`config.mk`:
```
export PLATFORM = ihp-sg13g2
export DESIGN_NAME = equiv_sweep_ctrl_flat
export DESIGN_NICKNAME = d
export VERILOG_FILES = /design/src/rtl/equiv_sweep_if.sv /design/src/rtl/equiv_sweep_ctrl.sv /design/src/flat_wrapper.sv
export SDC_FILE = /design/constraint.sdc
export NUM_CORES = 1
export LEC_CHECK = 0
export ABC_AREA = 1
export BUFFER_PORTS_ARGS = -buffer_cell sg13g2_buf_1
export CORE_ASPECT_RATIO = 0.7
export CORE_MARGIN = 20
export CORE_UTILIZATION = 30
export DETAILED_ROUTE_END_ITERATION = 6
export PLACE_DENSITY = 0.48
export REMOVE_ABC_BUFFERS = 1
export SLEW_MARGIN = 20
export SYNTH_ARGS = -nofsm -noshare
export SYNTH_HDL_FRONTEND = slang
export SYNTH_SLANG_ARGS = --single-unit
```
`constraint.sdc`:
```
create_clock -name clk -period 3.2 [get_ports clk]
set_clock_uncertainty 0.2 [all_clocks]
set_input_delay 0.64 -clock clk [delete_from_list [all_inputs] [get_ports clk]]
set_output_delay 0.64 -clock clk [all_outputs]
set_load 0.02 [all_outputs]
```
`src/rtl/equiv_sweep_if.sv`:
```
// Handshake and result bundle between the equivalence sweep controller and
// its surroundings (lab top level plus the two combinational circuits).
interface equiv_sweep_if #(
  parameter int N_IN = 4
);
  localparam int NV = 1 << N_IN;

  logic              start;
  logic              abort;
  logic              out_ref;
  logic              out_dut;
  logic [N_IN-1:0]   vec;
  logic              busy;
  logic              done;
  logic              result_valid;
  logic              pass;
  logic [N_IN:0]     mismatch_count;
  logic [N_IN-1:0]   first_fail;
  logic              first_fail_valid;
  logic [NV-1:0]     table_ref;
  logic [NV-1:0]     table_dut;

  // Controller side: drives the vector bus and all results.
  modport master (
    input  start, abort, out_ref, out_dut,
    output vec, busy, done, result_valid, pass, mismatch_count,
           first_fail, first_fail_valid, table_ref, table_dut
  );

  // Environment side: issues commands, returns circuit outputs, reads results.
  modport slave (
    output start, abort, out_ref, out_dut,
    input  vec, busy, done, result_valid, pass, mismatch_count,
           first_fail, first_fail_valid, table_ref, table_dut
  );
endinterface

```
`src/rtl/equiv_sweep_ctrl.sv`:
```
// Exhaustive equivalence sweep of two N_IN-input combinational circuits.
// Vectors are applied in ascending order, each held SETTLE+1 cycles, and both
// outputs are captured into truth tables while mismatches are counted.
module equiv_sweep_ctrl #(
  parameter int N_IN   = 4,
  parameter int SETTLE = 1
) (
  input  logic          clk,
  input  logic          reset,
  equiv_sweep_if.master sweep
);
  localparam int              NV         = 1 << N_IN;
  localparam logic [N_IN-1:0] LAST_VEC   = '1;
  localparam logic [3:0]      SETTLE_CNT = 4'(SETTLE);

  typedef enum logic [1:0] {
    S_IDLE,
    S_SETTLE,
    S_SAMPLE,
    S_DONE
  } state_t;

  // With no settle time a new vector is sampled on its very first cycle.
  localparam state_t ENTRY_STATE = (SETTLE == 0) ? S_SAMPLE : S_SETTLE;

  state_t          r_state;
  logic [3:0]      r_settle;
  logic [N_IN-1:0] r_vec;
  logic            r_busy;
  logic            r_done;
  logic            r_result_valid;
  logic            r_pass;
  logic [N_IN:0]   r_mis_cnt;
  logic [N_IN-1:0] r_first_fail;
  logic            r_first_fail_valid;
  logic [NV-1:0]   r_table_ref;
  logic [NV-1:0]   r_table_dut;

  logic            w_mis;
  logic [N_IN:0]   w_mis_cnt_next;

  assign w_mis          = sweep.out_ref ^ sweep.out_dut;
  assign w_mis_cnt_next = r_mis_cnt + {{N_IN{1'b0}}, w_mis};

  // Sweep sequencer: state, vector bus, truth tables and result registers.
  always_ff @(posedge clk) begin
    if (reset) begin
      r_state            <= S_IDLE;
      r_settle           <= '0;
      r_vec              <= '0;
      r_busy             <= 1'b0;
      r_done             <= 1'b0;
      r_result_valid     <= 1'b0;
      r_pass             <= 1'b0;
      r_mis_cnt          <= '0;
      r_first_fail       <= '0;
      r_first_fail_valid <= 1'b0;
      r_table_ref        <= '0;
      r_table_dut        <= '0;
    end else if (r_state != S_IDLE && sweep.abort) begin
      // Abandon the sweep; partial tables and count stay visible but invalid,
      // and the sample of this cycle is dropped.
      r_state        <= S_IDLE;
      r_vec          <= '0;
      r_busy         <= 1'b0;
      r_done         <= 1'b0;
      r_result_valid <= 1'b0;
      r_pass         <= 1'b0;
    end else begin
      case (r_state)
        S_IDLE: begin
          if (sweep.start && !sweep.abort) begin
            r_state            <= ENTRY_STATE;
            r_settle           <= SETTLE_CNT;
            r_vec              <= '0;
            r_busy             <= 1'b1;
            r_result_valid     <= 1'b0;
            r_pass             <= 1'b0;
            r_mis_cnt          <= '0;
            r_first_fail       <= '0;
            r_first_fail_valid <= 1'b0;
            r_table_ref        <= '0;
            r_table_dut        <= '0;
          end
        end
        S_SETTLE: begin
          r_settle <= r_settle - 4'd1;
          if (r_settle <= 4'd1) begin
            r_state <= S_SAMPLE;
          end
        end
        S_SAMPLE: begin
          r_table_ref[r_vec] <= sweep.out_ref;
          r_table_dut[r_vec] <= sweep.out_dut;
          r_mis_cnt          <= w_mis_cnt_next;
          // Ascending order makes the first recorded mismatch the lowest one.
          if (w_mis && !r_first_fail_valid) begin
            r_first_fail       <= r_vec;
            r_first_fail_valid <= 1'b1;
          end
          if (r_vec == LAST_VEC) begin
            r_state        <= S_DONE;
            r_busy         <= 1'b0;
            r_done         <= 1'b1;
            r_result_valid <= 1'b1;
            r_pass         <= (w_mis_cnt_next == '0);
          end else begin
            r_state  <= ENTRY_STATE;
            r_settle <= SETTLE_CNT;
            r_vec    <= r_vec + 1'b1;
          end
        end
        S_DONE: begin
          r_state <= S_IDLE;
          r_done  <= 1'b0;
          r_vec   <= '0;
        end
        default: begin
          r_state <= S_IDLE;
        end
      endcase
    end
  end

  assign sweep.vec              = r_vec;
  assign sweep.busy             = r_busy;
  assign sweep.done             = r_done;
  assign sweep.result_valid     = r_result_valid;
  assign sweep.pass             = r_pass;
  assign sweep.mismatch_count   = r_mis_cnt;
  assign sweep.first_fail       = r_first_fail;
  assign sweep.first_fail_valid = r_first_fail_valid;
  assign sweep.table_ref        = r_table_ref;
  assign sweep.table_dut        = r_table_dut;
endmodule

```
`src/flat_wrapper.sv`:
```
// flat-port wrapper written by rule: the top's interface ports become plain ports
module equiv_sweep_ctrl_flat 
#(
  parameter int N_IN   = 4,
  parameter int SETTLE = 1
)
  (clk, reset, sweep_start, sweep_abort, sweep_out_ref, sweep_out_dut, sweep_vec, sweep_busy, sweep_done, sweep_result_valid, sweep_pass, sweep_mismatch_count, sweep_first_fail, sweep_first_fail_valid, sweep_table_ref, sweep_table_dut);
  equiv_sweep_if #(.N_IN(N_IN)) sweep_i ();
  input  logic clk;
  input  logic reset;
  input wire logic [$bits(sweep_i.start)-1:0] sweep_start;
  input wire logic [$bits(sweep_i.abort)-1:0] sweep_abort;
  input wire logic [$bits(sweep_i.out_ref)-1:0] sweep_out_ref;
  input wire logic [$bits(sweep_i.out_dut)-1:0] sweep_out_dut;
  output wire logic [$bits(sweep_i.vec)-1:0] sweep_vec;
  output wire logic [$bits(sweep_i.busy)-1:0] sweep_busy;
  output wire logic [$bits(sweep_i.done)-1:0] sweep_done;
  output wire logic [$bits(sweep_i.result_valid)-1:0] sweep_result_valid;
  output wire logic [$bits(sweep_i.pass)-1:0] sweep_pass;
  output wire logic [$bits(sweep_i.mismatch_count)-1:0] sweep_mismatch_count;
  output wire logic [$bits(sweep_i.first_fail)-1:0] sweep_first_fail;
  output wire logic [$bits(sweep_i.first_fail_valid)-1:0] sweep_first_fail_valid;
  output wire logic [$bits(sweep_i.table_ref)-1:0] sweep_table_ref;
  output wire logic [$bits(sweep_i.table_dut)-1:0] sweep_table_dut;
  assign sweep_i.start = sweep_start;
  assign sweep_i.abort = sweep_abort;
  assign sweep_i.out_ref = sweep_out_ref;
  assign sweep_i.out_dut = sweep_out_dut;
  assign sweep_vec = sweep_i.vec;
  assign sweep_busy = sweep_i.busy;
  assign sweep_done = sweep_i.done;
  assign sweep_result_valid = sweep_i.result_valid;
  assign sweep_pass = sweep_i.pass;
  assign sweep_mismatch_count = sweep_i.mismatch_count;
  assign sweep_first_fail = sweep_i.first_fail;
  assign sweep_first_fail_valid = sweep_i.first_fail_valid;
  assign sweep_table_ref = sweep_i.table_ref;
  assign sweep_table_dut = sweep_i.table_dut;
  equiv_sweep_ctrl #(.N_IN(N_IN), .SETTLE(SETTLE)) u_core (.clk(clk), .reset(reset), .sweep(sweep_i));
endmodule
```
==> summary.txt, run 1 <==
critical path class -> in2reg
Skew-Pair Late Insertion Delay -> 0.18 ns
Fillers -> 1030
first-pass GRT wire length -> 16600 um
Metal3 WL -> 5500 um
DRT antenna net count -> 0
largest net degree at the start of global routing -> 9
Worst R2R End -> u_core.sweep.vec[2]
DRC -> 0
setup slack, reg-to-reg -> 1.55 ns
Crit path arrival time -> 1.80 ns
Die Y-Extent -> 148 um
Commonest cells post-synth -> nand2_1, dfrbpq_1, a21oi_1
top sig layer -> Metal4
Setup crit start kind -> input port
clock-pin slew on the worst setup and hold paths -> 0.03 ns
unrepaired setup endpoints after global routing -> no
TritonCTS buffer count -> 9
final period utilization -> 60.9%
wl on Metal2 -> 4920 um
Layout area overhead -> 20.6%
synthesized area per cell -> 14.9 sq um
WHS Endpoint -> u_core.sweep.table_ref[10]
Tot GR Track Use -> 5.18%
Pwr Density -> 241 nW/um^2
initial antenna violation count -> 0
max-fanout violation count -> 0
1st-pass router iterations -> 4
Final Setup Violations -> 0
drt wl/cell -> 23.0 um
dominant cells by area after synthesis -> dfrbpq_1, nand2_1, a21oi_1
CTS tree -> built
HP Start -> u_core.sweep.table_ref[10]
CTS sink count -> 56
area of the multi-input gates -> 2020 sq um
I/O Buffers -> 55
Crit Reg-Reg Startpoint -> u_core.sweep.vec[1]
num tapcells -> 0
post-CTS setup buffer count -> 0
Worst VDD drop -> 0.00819 V
slew at the pin closest to its max-slew limit -> 0.268 ns
Setup crit end kind -> register
Starting Density -> 31.8%
FP Rows -> 27
Area after DPL -> 5800 sq um
Final Max Slew Viols -> 0
Syn. warnings -> 1
DRT iter0 DRCs -> 86
Root Driver -> buf_8
Synth cell types -> 21
routed vias/inst -> 5.22
Metal4 WL -> 58 um
DP Cell Count -> 447
hold path cells -> 2
register area -> 2740 sq um
cell with the most instances after synthesis -> nand2_1
FF+latch count, synth -> 56
register area share after synthesis -> 55.0%
setup_tns -> 0 ns
vias in the first global route -> 2659
Most used DFF post-synth -> dfrbpq_1
Synth top area share -> 55.0%
Max clock buf depth -> 2
number of diodes -> 0
via count -> 2379
leak pwr -> 614 nW
Congestion Overflow GR -> 0
max_slew headroom -> 89.3%
hpwl dp -> 8310 um
die area -> 28700 sq um
cells after synthesis -> 334
share of cells above drive strength 1 -> 3.07%
gpl congestion -> 0.498
Final Power -> 1.45 mW
Maximum Capacitance Violations -> 0
worst-path maximum fanout -> 8
top cell type by total area after synthesis -> dfrbpq_1
cts hold-fix bufs -> 0
Post-Route WL -> 10500 um
outcome -> complete, no violations
I/O Pins -> 56
H-tree depth -> 3
FMAX -> 0.513 GHz
CORE AREA -> 15700 sq um
Die X -> 194 um
reg2reg path depth -> 7
endpoints failing hold -> 0
Worst Path Required -> 3.05 ns
Mapped Area -> 4990 sq um
min cycle time layout -> 1.95 ns
Design Area, Final -> 6010 sq um
min-delay worst type -> reg2reg
Nets -> 464
CTS resizes -> 0
final non-filler cell total -> 456
-- placed cells by master, fill, tap and decap left out, drive strengths merged --
cell type  netlist  routed
xnor2            6       6
nand2          100     100
dfrbpq          56      56
nand4            1       1
nand3            8       8
inv             26      26
o21ai           20      20
a221oi           1       1
a21oi           49      49
a21o             2       2
a22oi            4       4
tiehi            1      56
nor2            40      40
buf              9      76
xor2             1       1
nand2b           3       3
nor3             7       7
-- kinds of logic (layout without fill, tap and decap cells) --
family | count (synthesis) | after routing | synth area share (%)
AOI/OAI and AO/OA | 76 | 76 | 14.2
and+or+nand+nor | 159 | 159 | 24.3
other | 1 | 56 | 0.146
xor gates and xnor gates | 7 | 7 | 2.04
buffers and inverters | 35 | 102 | 4.26
DFF | 56 | 56 | 55.0
-- worst max-delay path, cell delays in order --
cell and delay (ns):
buf_1 0.08, o21ai_1 0.20, nand2_2 0.11, nor2_2 0.13, buf_1 0.20, buf_1 0.22, o21ai_1 0.10, nand2_1 0.05
a21oi_1 0.06
-- final cells by class --
class	instances	share of cell area (%)
multi-input cells	242	33.6
inverters	26	2.35
repair buffers	67	8.09
clock buffers	9	3.53
tie cells	56	6.76
flip-flops and latches	56	45.6
-- how the worst max path moves through the flow --
stage | start | end | slack [ns] | cells past startpoint
6_report | sweep_abort | u_core.sweep.table_ref[5] | 1.25 | 9
5_1_grt | sweep_abort | u_core.sweep.table_dut[8] | 1.11 | 9
4_1_cts | sweep_abort | u_core.sweep.table_ref[8] | 1.25 | 9
3_5_place_dp | sweep_abort | u_core.sweep.table_ref[5] | 1.05 | 9
3_3_place_gp | sweep_abort | u_core.sweep.table_dut[3] | 1.12 | 9
2_1_floorplan | sweep_start | u_core.sweep.first_fail[1] | 1.36 | 8
-- through the flow --
stage / utilization (%) / setup slack, ns / hold slack (ns)
floorplan: - / 1.36 / 0.0788
global placement: 37.0 / 1.12 / 0.0921
detailed placement: 37.0 / 1.05 / 0.0922
CTS: 38.4 / 1.25 / 0.102
global route: 38.4 / 1.11 / 0.120
finish: 38.4 / 1.25 / 0.0983
-- power by group --
part	switching [mW]	internal [mW]
combinational	0.0775	0.0247
sequential	0.00615	0.960
clock	0.171	0.207
total	0.254	1.19
-- routing by layer --
| metal | vias up | GRT usage, % |
|---|---|---|
| Metal1 | 1320 | - |
| Metal2 | 1041 | 10.7 |
| Metal3 | 18 | 10.0 |
| Metal4 | 0 | 0 |
| Metal5 | - | 0 |
-- flip-flops by register name, summed over array words and instances, names as in the netlist, 2 cells and up --
name                         count
u_core.sweep.table_dut          16
u_core.sweep.table_ref          16
u_core.sweep.mismatch_count      5
u_core.r_settle                  4
u_core.sweep.first_fail          4
u_core.sweep.vec                 4
u_core.r_state                   2
No activity file was read; power rests on OpenSTA's default activity.
==> run 2: changes to the inputs <==
PLACE_DENSITY = 0.5   (was 0.48)
clock period = 1.77 ns   (was 3.2 ns; I/O delays follow)
==> summary.txt, run 2 (synthesized netlist as in run 1, its figures left out) <==
outcome -> complete, no violations (unchanged)
share of cells above drive strength 1 -> 3.82% (was 3.07%)
Setup crit start kind -> register (was input port)
Maximum Capacitance Violations -> 0 (unchanged)
CTS sink count -> 56 (unchanged)
slew at the pin closest to its max-slew limit -> 0.246 ns (was 0.268 ns)
Starting Density -> 31.8% (unchanged)
critical path class -> reg2reg (was in2reg)
Crit path top cell by count -> nand2_1 (was buf_1)
Skew-Pair Late Insertion Delay -> 0.18 ns (about the same)
most frequent cells in the layout -> nand2_1, buf_1, dfrbpq_1, tiehi, a21oi_1 (unchanged)
crit path to -> u_core.sweep.vec[2] (was u_core.sweep.table_ref[5])
Worst Path Required -> 1.62 ns (was 3.05 ns)
die area -> 28700 sq um (unchanged)
DRT antenna net count -> 0 (unchanged)
I/O Pins -> 56 (unchanged)
via count -> 2388 (was 2379)
Final Max Slew Viols -> 0 (unchanged)
FMAX -> 0.659 GHz
num tapcells -> 0 (unchanged)
Setup crit end kind -> register (unchanged)
hpwl dp -> 8420 um (was 8310 um)
Layout area overhead -> 23.9% (was 20.6%)
Tot GR Track Use -> 5.05% (was 5.18%)
leak pwr -> 603 nW (was 614 nW)
reg2reg path depth -> 7 (unchanged)
Worst R2R End -> u_core.sweep.vec[2] (unchanged)
gpl congestion -> 0.501 (was 0.498)
post-CTS setup buffer count -> 0 (unchanged)
max-fanout violation count -> 0 (unchanged)
Final Setup Violations -> 0 (unchanged)
setup_tns -> 0 ns (unchanged)
CORE AREA -> 15700 sq um (unchanged)
Congestion Overflow GR -> 0 (unchanged)
CP top delay family -> simple AND/OR/NAND/NOR gates (was buffers and inverters)
Fillers -> 1042 (was 1030)
worst-path maximum fanout -> 7 (was 8)
Worst path depth -> 7 (was 9)
critical-path cell list -> nand2_1 > nor3_2 > nor2_1 > nand2_1 > inv_1 > a21o_1 > nor3_1 (was buf_1 > o21ai_1 > nand2_2 > nor2_2 > buf_1 > buf_1 > o21ai_1 > nand2_1 > a21oi_1)
vias in the first global route -> 2528 (was 2659)
CTS resizes -> 0 (unchanged)
Pwr Density -> 424 nW/um^2 (was 241 nW/um^2)
final period utilization -> 85.8%
setup slack, reg-to-reg -> 0.25 ns (was 1.55 ns)
Nets -> 479 (was 464)
Max clock buf depth -> 2 (unchanged)
unrepaired setup endpoints after global routing -> no (unchanged)
min cycle time layout -> 1.52 ns
DRT iter0 DRCs -> 95 (was 86)
Die Y-Extent -> 148 um (unchanged)
1st-pass router iterations -> 4 (unchanged)
Bufs and invs on worst path -> 1 (was 3)
drt wl/cell -> 21.9 um (was 23.0 um)
Final Power -> 2.62 mW (was 1.45 mW)
largest net degree at the start of global routing -> 9 (unchanged)
routed vias/inst -> 5.07 (was 5.22)
Crit Reg-Reg Startpoint -> u_core.r_state[1] (was u_core.sweep.vec[1])
HP Start -> u_core.sweep.table_dut[9] (was u_core.sweep.table_ref[10])
commonest non-fill, non-tap cell in the layout -> nand2_1 (unchanged)
FP Rows -> 27 (unchanged)
Root Driver -> buf_8 (unchanged)
CP max stage cell -> dfrbpq_1 (was buf_1)
Die X -> 194 um (unchanged)
CTS tree -> built (unchanged)
Crit path arrival time -> 1.36 ns (was 1.80 ns)
I/O Buffers -> 55 (unchanged)
min-delay worst type -> reg2reg (unchanged)
endpoints failing hold -> 0 (unchanged)
Worst VDD drop -> 0.00360 V (was 0.00819 V)
first-pass GRT wire length -> 16300 um (was 16600 um)
number of diodes -> 0 (unchanged)
Critical Path Max Stage Delay -> 0.28 ns (was 0.22 ns)
clock-pin slew on the worst setup and hold paths -> 0.03 ns (about the same)
DRC -> 0 (unchanged)
cts hold-fix bufs -> 0 (unchanged)
CP startpoint -> u_core.r_state[1] (was sweep_abort)
max_slew headroom -> 90.2% (was 89.3%)
H-tree depth -> 3 (unchanged)
TritonCTS buffer count -> 9 (unchanged)
initial antenna violation count -> 0 (unchanged)
Post-Route WL -> 10300 um (was 10500 um)
[run 2: cell count changes in the layout (fill, tap and decap cells not counted), sizes merged]
cell  previous run  this run
buf             76        91
[run 2: worst min path at each step]
stage	endpoint	slack, ns	cells past startpoint
after floorplan	u_core.r_settle[1]	0.08	2
after global placement	u_core.sweep.table_ref[7]	0.09	2
after CTS	u_core.sweep.table_dut[9]	0.10	2
final	u_core.sweep.table_dut[9]	0.1	2
after global routing	u_core.sweep.table_ref[13]	0.11	2
after detailed placement	u_core.sweep.table_dut[9]	0.09	2
[run 2: cell type report]
class	instances	area, sq um	share of cell area (%)
clock buffer	9	212	3.44
inverter	26	142	2.29
multi-input combinational	242	2020	32.7
sequential	56	2740	44.4
tie	56	406	6.58
timing repair buffer	82	651	10.5
[run 2: worst min-delay path: cells and delay by family (launching register included)]
family | cells | cell delay, ns
AO/OA/AOI/OAI | 1 | 0.05
flip-flops | 1 | 0.17
AND/OR/NAND/NOR | 1 | 0.04
[run 2: power breakdown]
group,switching [mW],internal (mW)
registers,0.0114,1.74
logic,0.141,0.0595
clock network,0.299,0.374
[run 2: per-layer routing]
metal	wire [um]	vias to the layer above	global-route usage [%]
Metal1	-	1349	-
Metal2	5360	1027	11.9
Metal3	4920	10	8.60
Metal4	16	2	0
Metal5	2	-	0
[run 2: metrics by stage]
| step | setup slack (ns) | hold WS [ns] | util (%) | instances | cell area, sq um |
|---|---|---|---|---|---|
| 5_1_grt | 0.0525 | 0.115 | 39.4 | 471 | 6180 |
| 2_1_floorplan | 0.214 | 0.0788 | - | 380 | 5310 |
| 3_3_place_gp | 0.116 | 0.0918 | 38.1 | 462 | 5970 |
| 4_1_cts | 0.231 | 0.101 | 39.4 | 471 | 6180 |
| 3_5_place_dp | 0.109 | 0.0914 | 38.1 | 462 | 5970 |
| 6_report | 0.252 | 0.0953 | 39.4 | 471 | 6180 |
==> run 3: changes to the inputs <==
BUFFER_PORTS_ARGS = -buffer_cell sg13g2_buf_2   (was -buffer_cell sg13g2_buf_1)
==> summary.txt, run 3 (synthesized netlist as in run 1, its figures left out) <==
Maximum Capacitance Violations -> 0 (unchanged)
leak pwr -> 606 nW (was 603 nW)
GRT busiest layer -> Metal2 (unchanged)
unrepaired setup endpoints after global routing -> no (unchanged)
Root Driver -> buf_8 (unchanged)
pre-CTS setup slack -> 0.170 ns (was 0.109 ns)
Pwr Density -> 423 nW/um^2 (was 424 nW/um^2)
Worst VDD drop -> 0.00659 V (was 0.00360 V)
Max clock buf depth -> 2 (unchanged)
area of the multi-input gates -> 2020 sq um (unchanged)
GRT Metal2 Usage -> 11.0% (was 11.9%)
register area -> 2740 sq um (unchanged)
FP Rows -> 27 (unchanged)
die area -> 28700 sq um (unchanged)
Congestion Overflow GR -> 0 (unchanged)
share of cells above drive strength 1 -> 15.2% (was 3.82%)
Die X -> 194 um (unchanged)
CP startpoint -> u_core.r_state[0] (was u_core.r_state[1])
I/O Buffers -> 55 (unchanged)
num tapcells -> 0 (unchanged)
max_slew headroom -> 89.5% (was 90.2%)
number of diodes -> 0 (unchanged)
Nets -> 475 (was 479)
I/O Pins -> 56 (unchanged)
via count -> 2398 (was 2388)
CORE AREA -> 15700 sq um (unchanged)
worst setup margin -> 0.269 ns (was 0.252 ns)
Setup crit end kind -> register (unchanged)
Crit path arrival time -> 1.35 ns (was 1.36 ns)
FMAX -> 0.666 GHz (was 0.659 GHz)
routed vias/inst -> 5.13 (was 5.07)
Critical Path Max Stage Delay -> 0.21 ns (was 0.28 ns)
GR Util Metal3 -> 9.51% (was 8.60%)
CTS resizes -> 0 (unchanged)
Tot GR Track Use -> 5.10% (was 5.05%)
endpoints failing hold -> 0 (unchanged)
Layout area overhead -> 24.7% (was 23.9%)
critical path class -> reg2reg (unchanged)
first-pass GRT wire length -> 16300 um (about the same)
Worst R2R End -> u_core.sweep.table_ref[7] (was u_core.sweep.vec[2])
CTS sink count -> 56 (unchanged)
CP max stage cell -> dfrbpq_1 (unchanged)
Global Route Metal4 Usage -> 0% (unchanged)
reg2reg path depth -> 9 (was 7)
drt wl/cell -> 22.5 um (was 21.9 um)
outcome -> complete, no violations (unchanged)
Final Setup Violations -> 0 (unchanged)
Starting Density -> 31.8% (unchanged)
CTS tree -> built (unchanged)
Die Y-Extent -> 148 um (unchanged)
TritonCTS buffer count -> 9 (unchanged)
min-delay worst type -> reg2reg (unchanged)
clock-pin slew on the worst setup and hold paths -> 0.03 ns (about the same)
H-tree depth -> 3 (unchanged)
DRT antenna net count -> 0 (unchanged)
crit path to -> u_core.sweep.table_ref[7] (was u_core.sweep.vec[2])
initial antenna violation count -> 0 (unchanged)
1st-pass router iterations -> 4 (unchanged)
setup_tns -> 0 ns (unchanged)
Final Max Slew Viols -> 0 (unchanged)
Setup crit start kind -> register (unchanged)
slew at the pin closest to its max-slew limit -> 0.262 ns (was 0.246 ns)
commonest non-fill, non-tap cell in the layout -> nand2_1 (unchanged)
Area after DPL -> 6000 sq um (was 5970 sq um)
Fillers -> 1035 (was 1042)
Crit Reg-Reg Startpoint -> u_core.r_state[0] (was u_core.r_state[1])
final period utilization -> 84.8% (was 85.8%)
setup slack, reg-to-reg -> 0.27 ns (was 0.25 ns)
gpl congestion -> 0.505 (was 0.501)
post-CTS setup buffer count -> 0 (unchanged)
Skew-Pair Late Insertion Delay -> 0.18 ns (about the same)
Design Area, Final -> 6220 sq um (was 6180 sq um)
Worst Path Required -> 1.62 ns (about the same)
Final Power -> 2.63 mW (was 2.62 mW)
DRT iter0 DRCs -> 146 (was 95)
worst-path maximum fanout -> 7 (unchanged)
critical-path cell list -> inv_1 > nand2_1 > buf_1 > inv_1 > nand3_1 > inv_1 > buf_1 > nand2_1 > a21oi_1 (was nand2_1 > nor3_2 > nor2_1 > nand2_1 > inv_1 > a21o_1 > nor3_1)
vias in the first global route -> 2531 (was 2528)
largest net degree at the start of global routing -> 9 (unchanged)
Post-Route WL -> 10500 um (was 10300 um)
most frequent cells in the layout -> nand2_1, dfrbpq_1, tiehi (was nand2_1, buf_1, dfrbpq_1, tiehi, a21oi_1)
cts hold-fix bufs -> 0 (unchanged)
DRC -> 0 (unchanged)
max-fanout violation count -> 0 (unchanged)
hpwl dp -> 8240 um (was 8420 um)
HP Start -> u_core.sweep.table_ref[15] (was u_core.sweep.table_dut[9])
Crit path top cell by count -> inv_1 (was nand2_1)
hold slack final -> 0.0999 ns (was 0.0953 ns)
min cycle time layout -> 1.50 ns (was 1.52 ns)
-- run 3: cell count changes in the layout (fill, tap and decap cells not counted), sizes merged --
cell	delta
buf	-4
-- run 3: cell type report --
cell class | count | share of cell area (%)
tie cells | 56 | 6.54
clock buffers | 9 | 3.42
repair buffers | 78 | 11.1
flip-flops and latches | 56 | 44.1
multi-input cells | 242 | 32.5
inverters | 26 | 2.28
-- run 3: worst min-delay path by stage --
| stage | endpoint | slack [ns] | depth (start not counted) |
|---|---|---|---|
| after detailed placement | u_core.sweep.table_ref[13] | 0.1 | 2 |
| after global placement | u_core.sweep.table_ref[15] | 0.09 | 2 |
| after floorplan | u_core.r_settle[1] | 0.08 | 2 |
| after CTS | u_core.sweep.table_ref[15] | 0.11 | 2 |
| after global routing | u_core.sweep.table_dut[3] | 0.12 | 2 |
| final | u_core.sweep.table_ref[15] | 0.1 | 2 |
-- run 3: layer usage --
layer	wire, um	vias to the layer above	share of wire, %
Metal4	61	0	0.58
Metal5	0	-	0
Metal3	5130	16	49
Metal2	5300	1038	51
Metal1	-	1344	-
-- run 3: worst max-delay path, delay by kind of cell (launching register included) --
| family | cells | cell delay [ns] |
|---|---|---|
| buffers and inverters | 5 | 0.57 |
| AND/OR/NAND/NOR | 3 | 0.29 |
| AO/OA/AOI/OAI | 1 | 0.09 |
| flip-flops | 1 | 0.21 |
-- run 3: report_power, final --
part           switching, mW  internal [mW]
Combinational          0.142         0.0598
Sequential            0.0114           1.74
Clock                  0.307          0.374
-- run 3: metrics by stage --
stage / util (%) / instances
finish: 39.7 / 467
global placement: 38.3 / 458
detailed placement: 38.3 / 458
floorplan: - / 380
CTS: 39.7 / 467
global route: 39.7 / 467
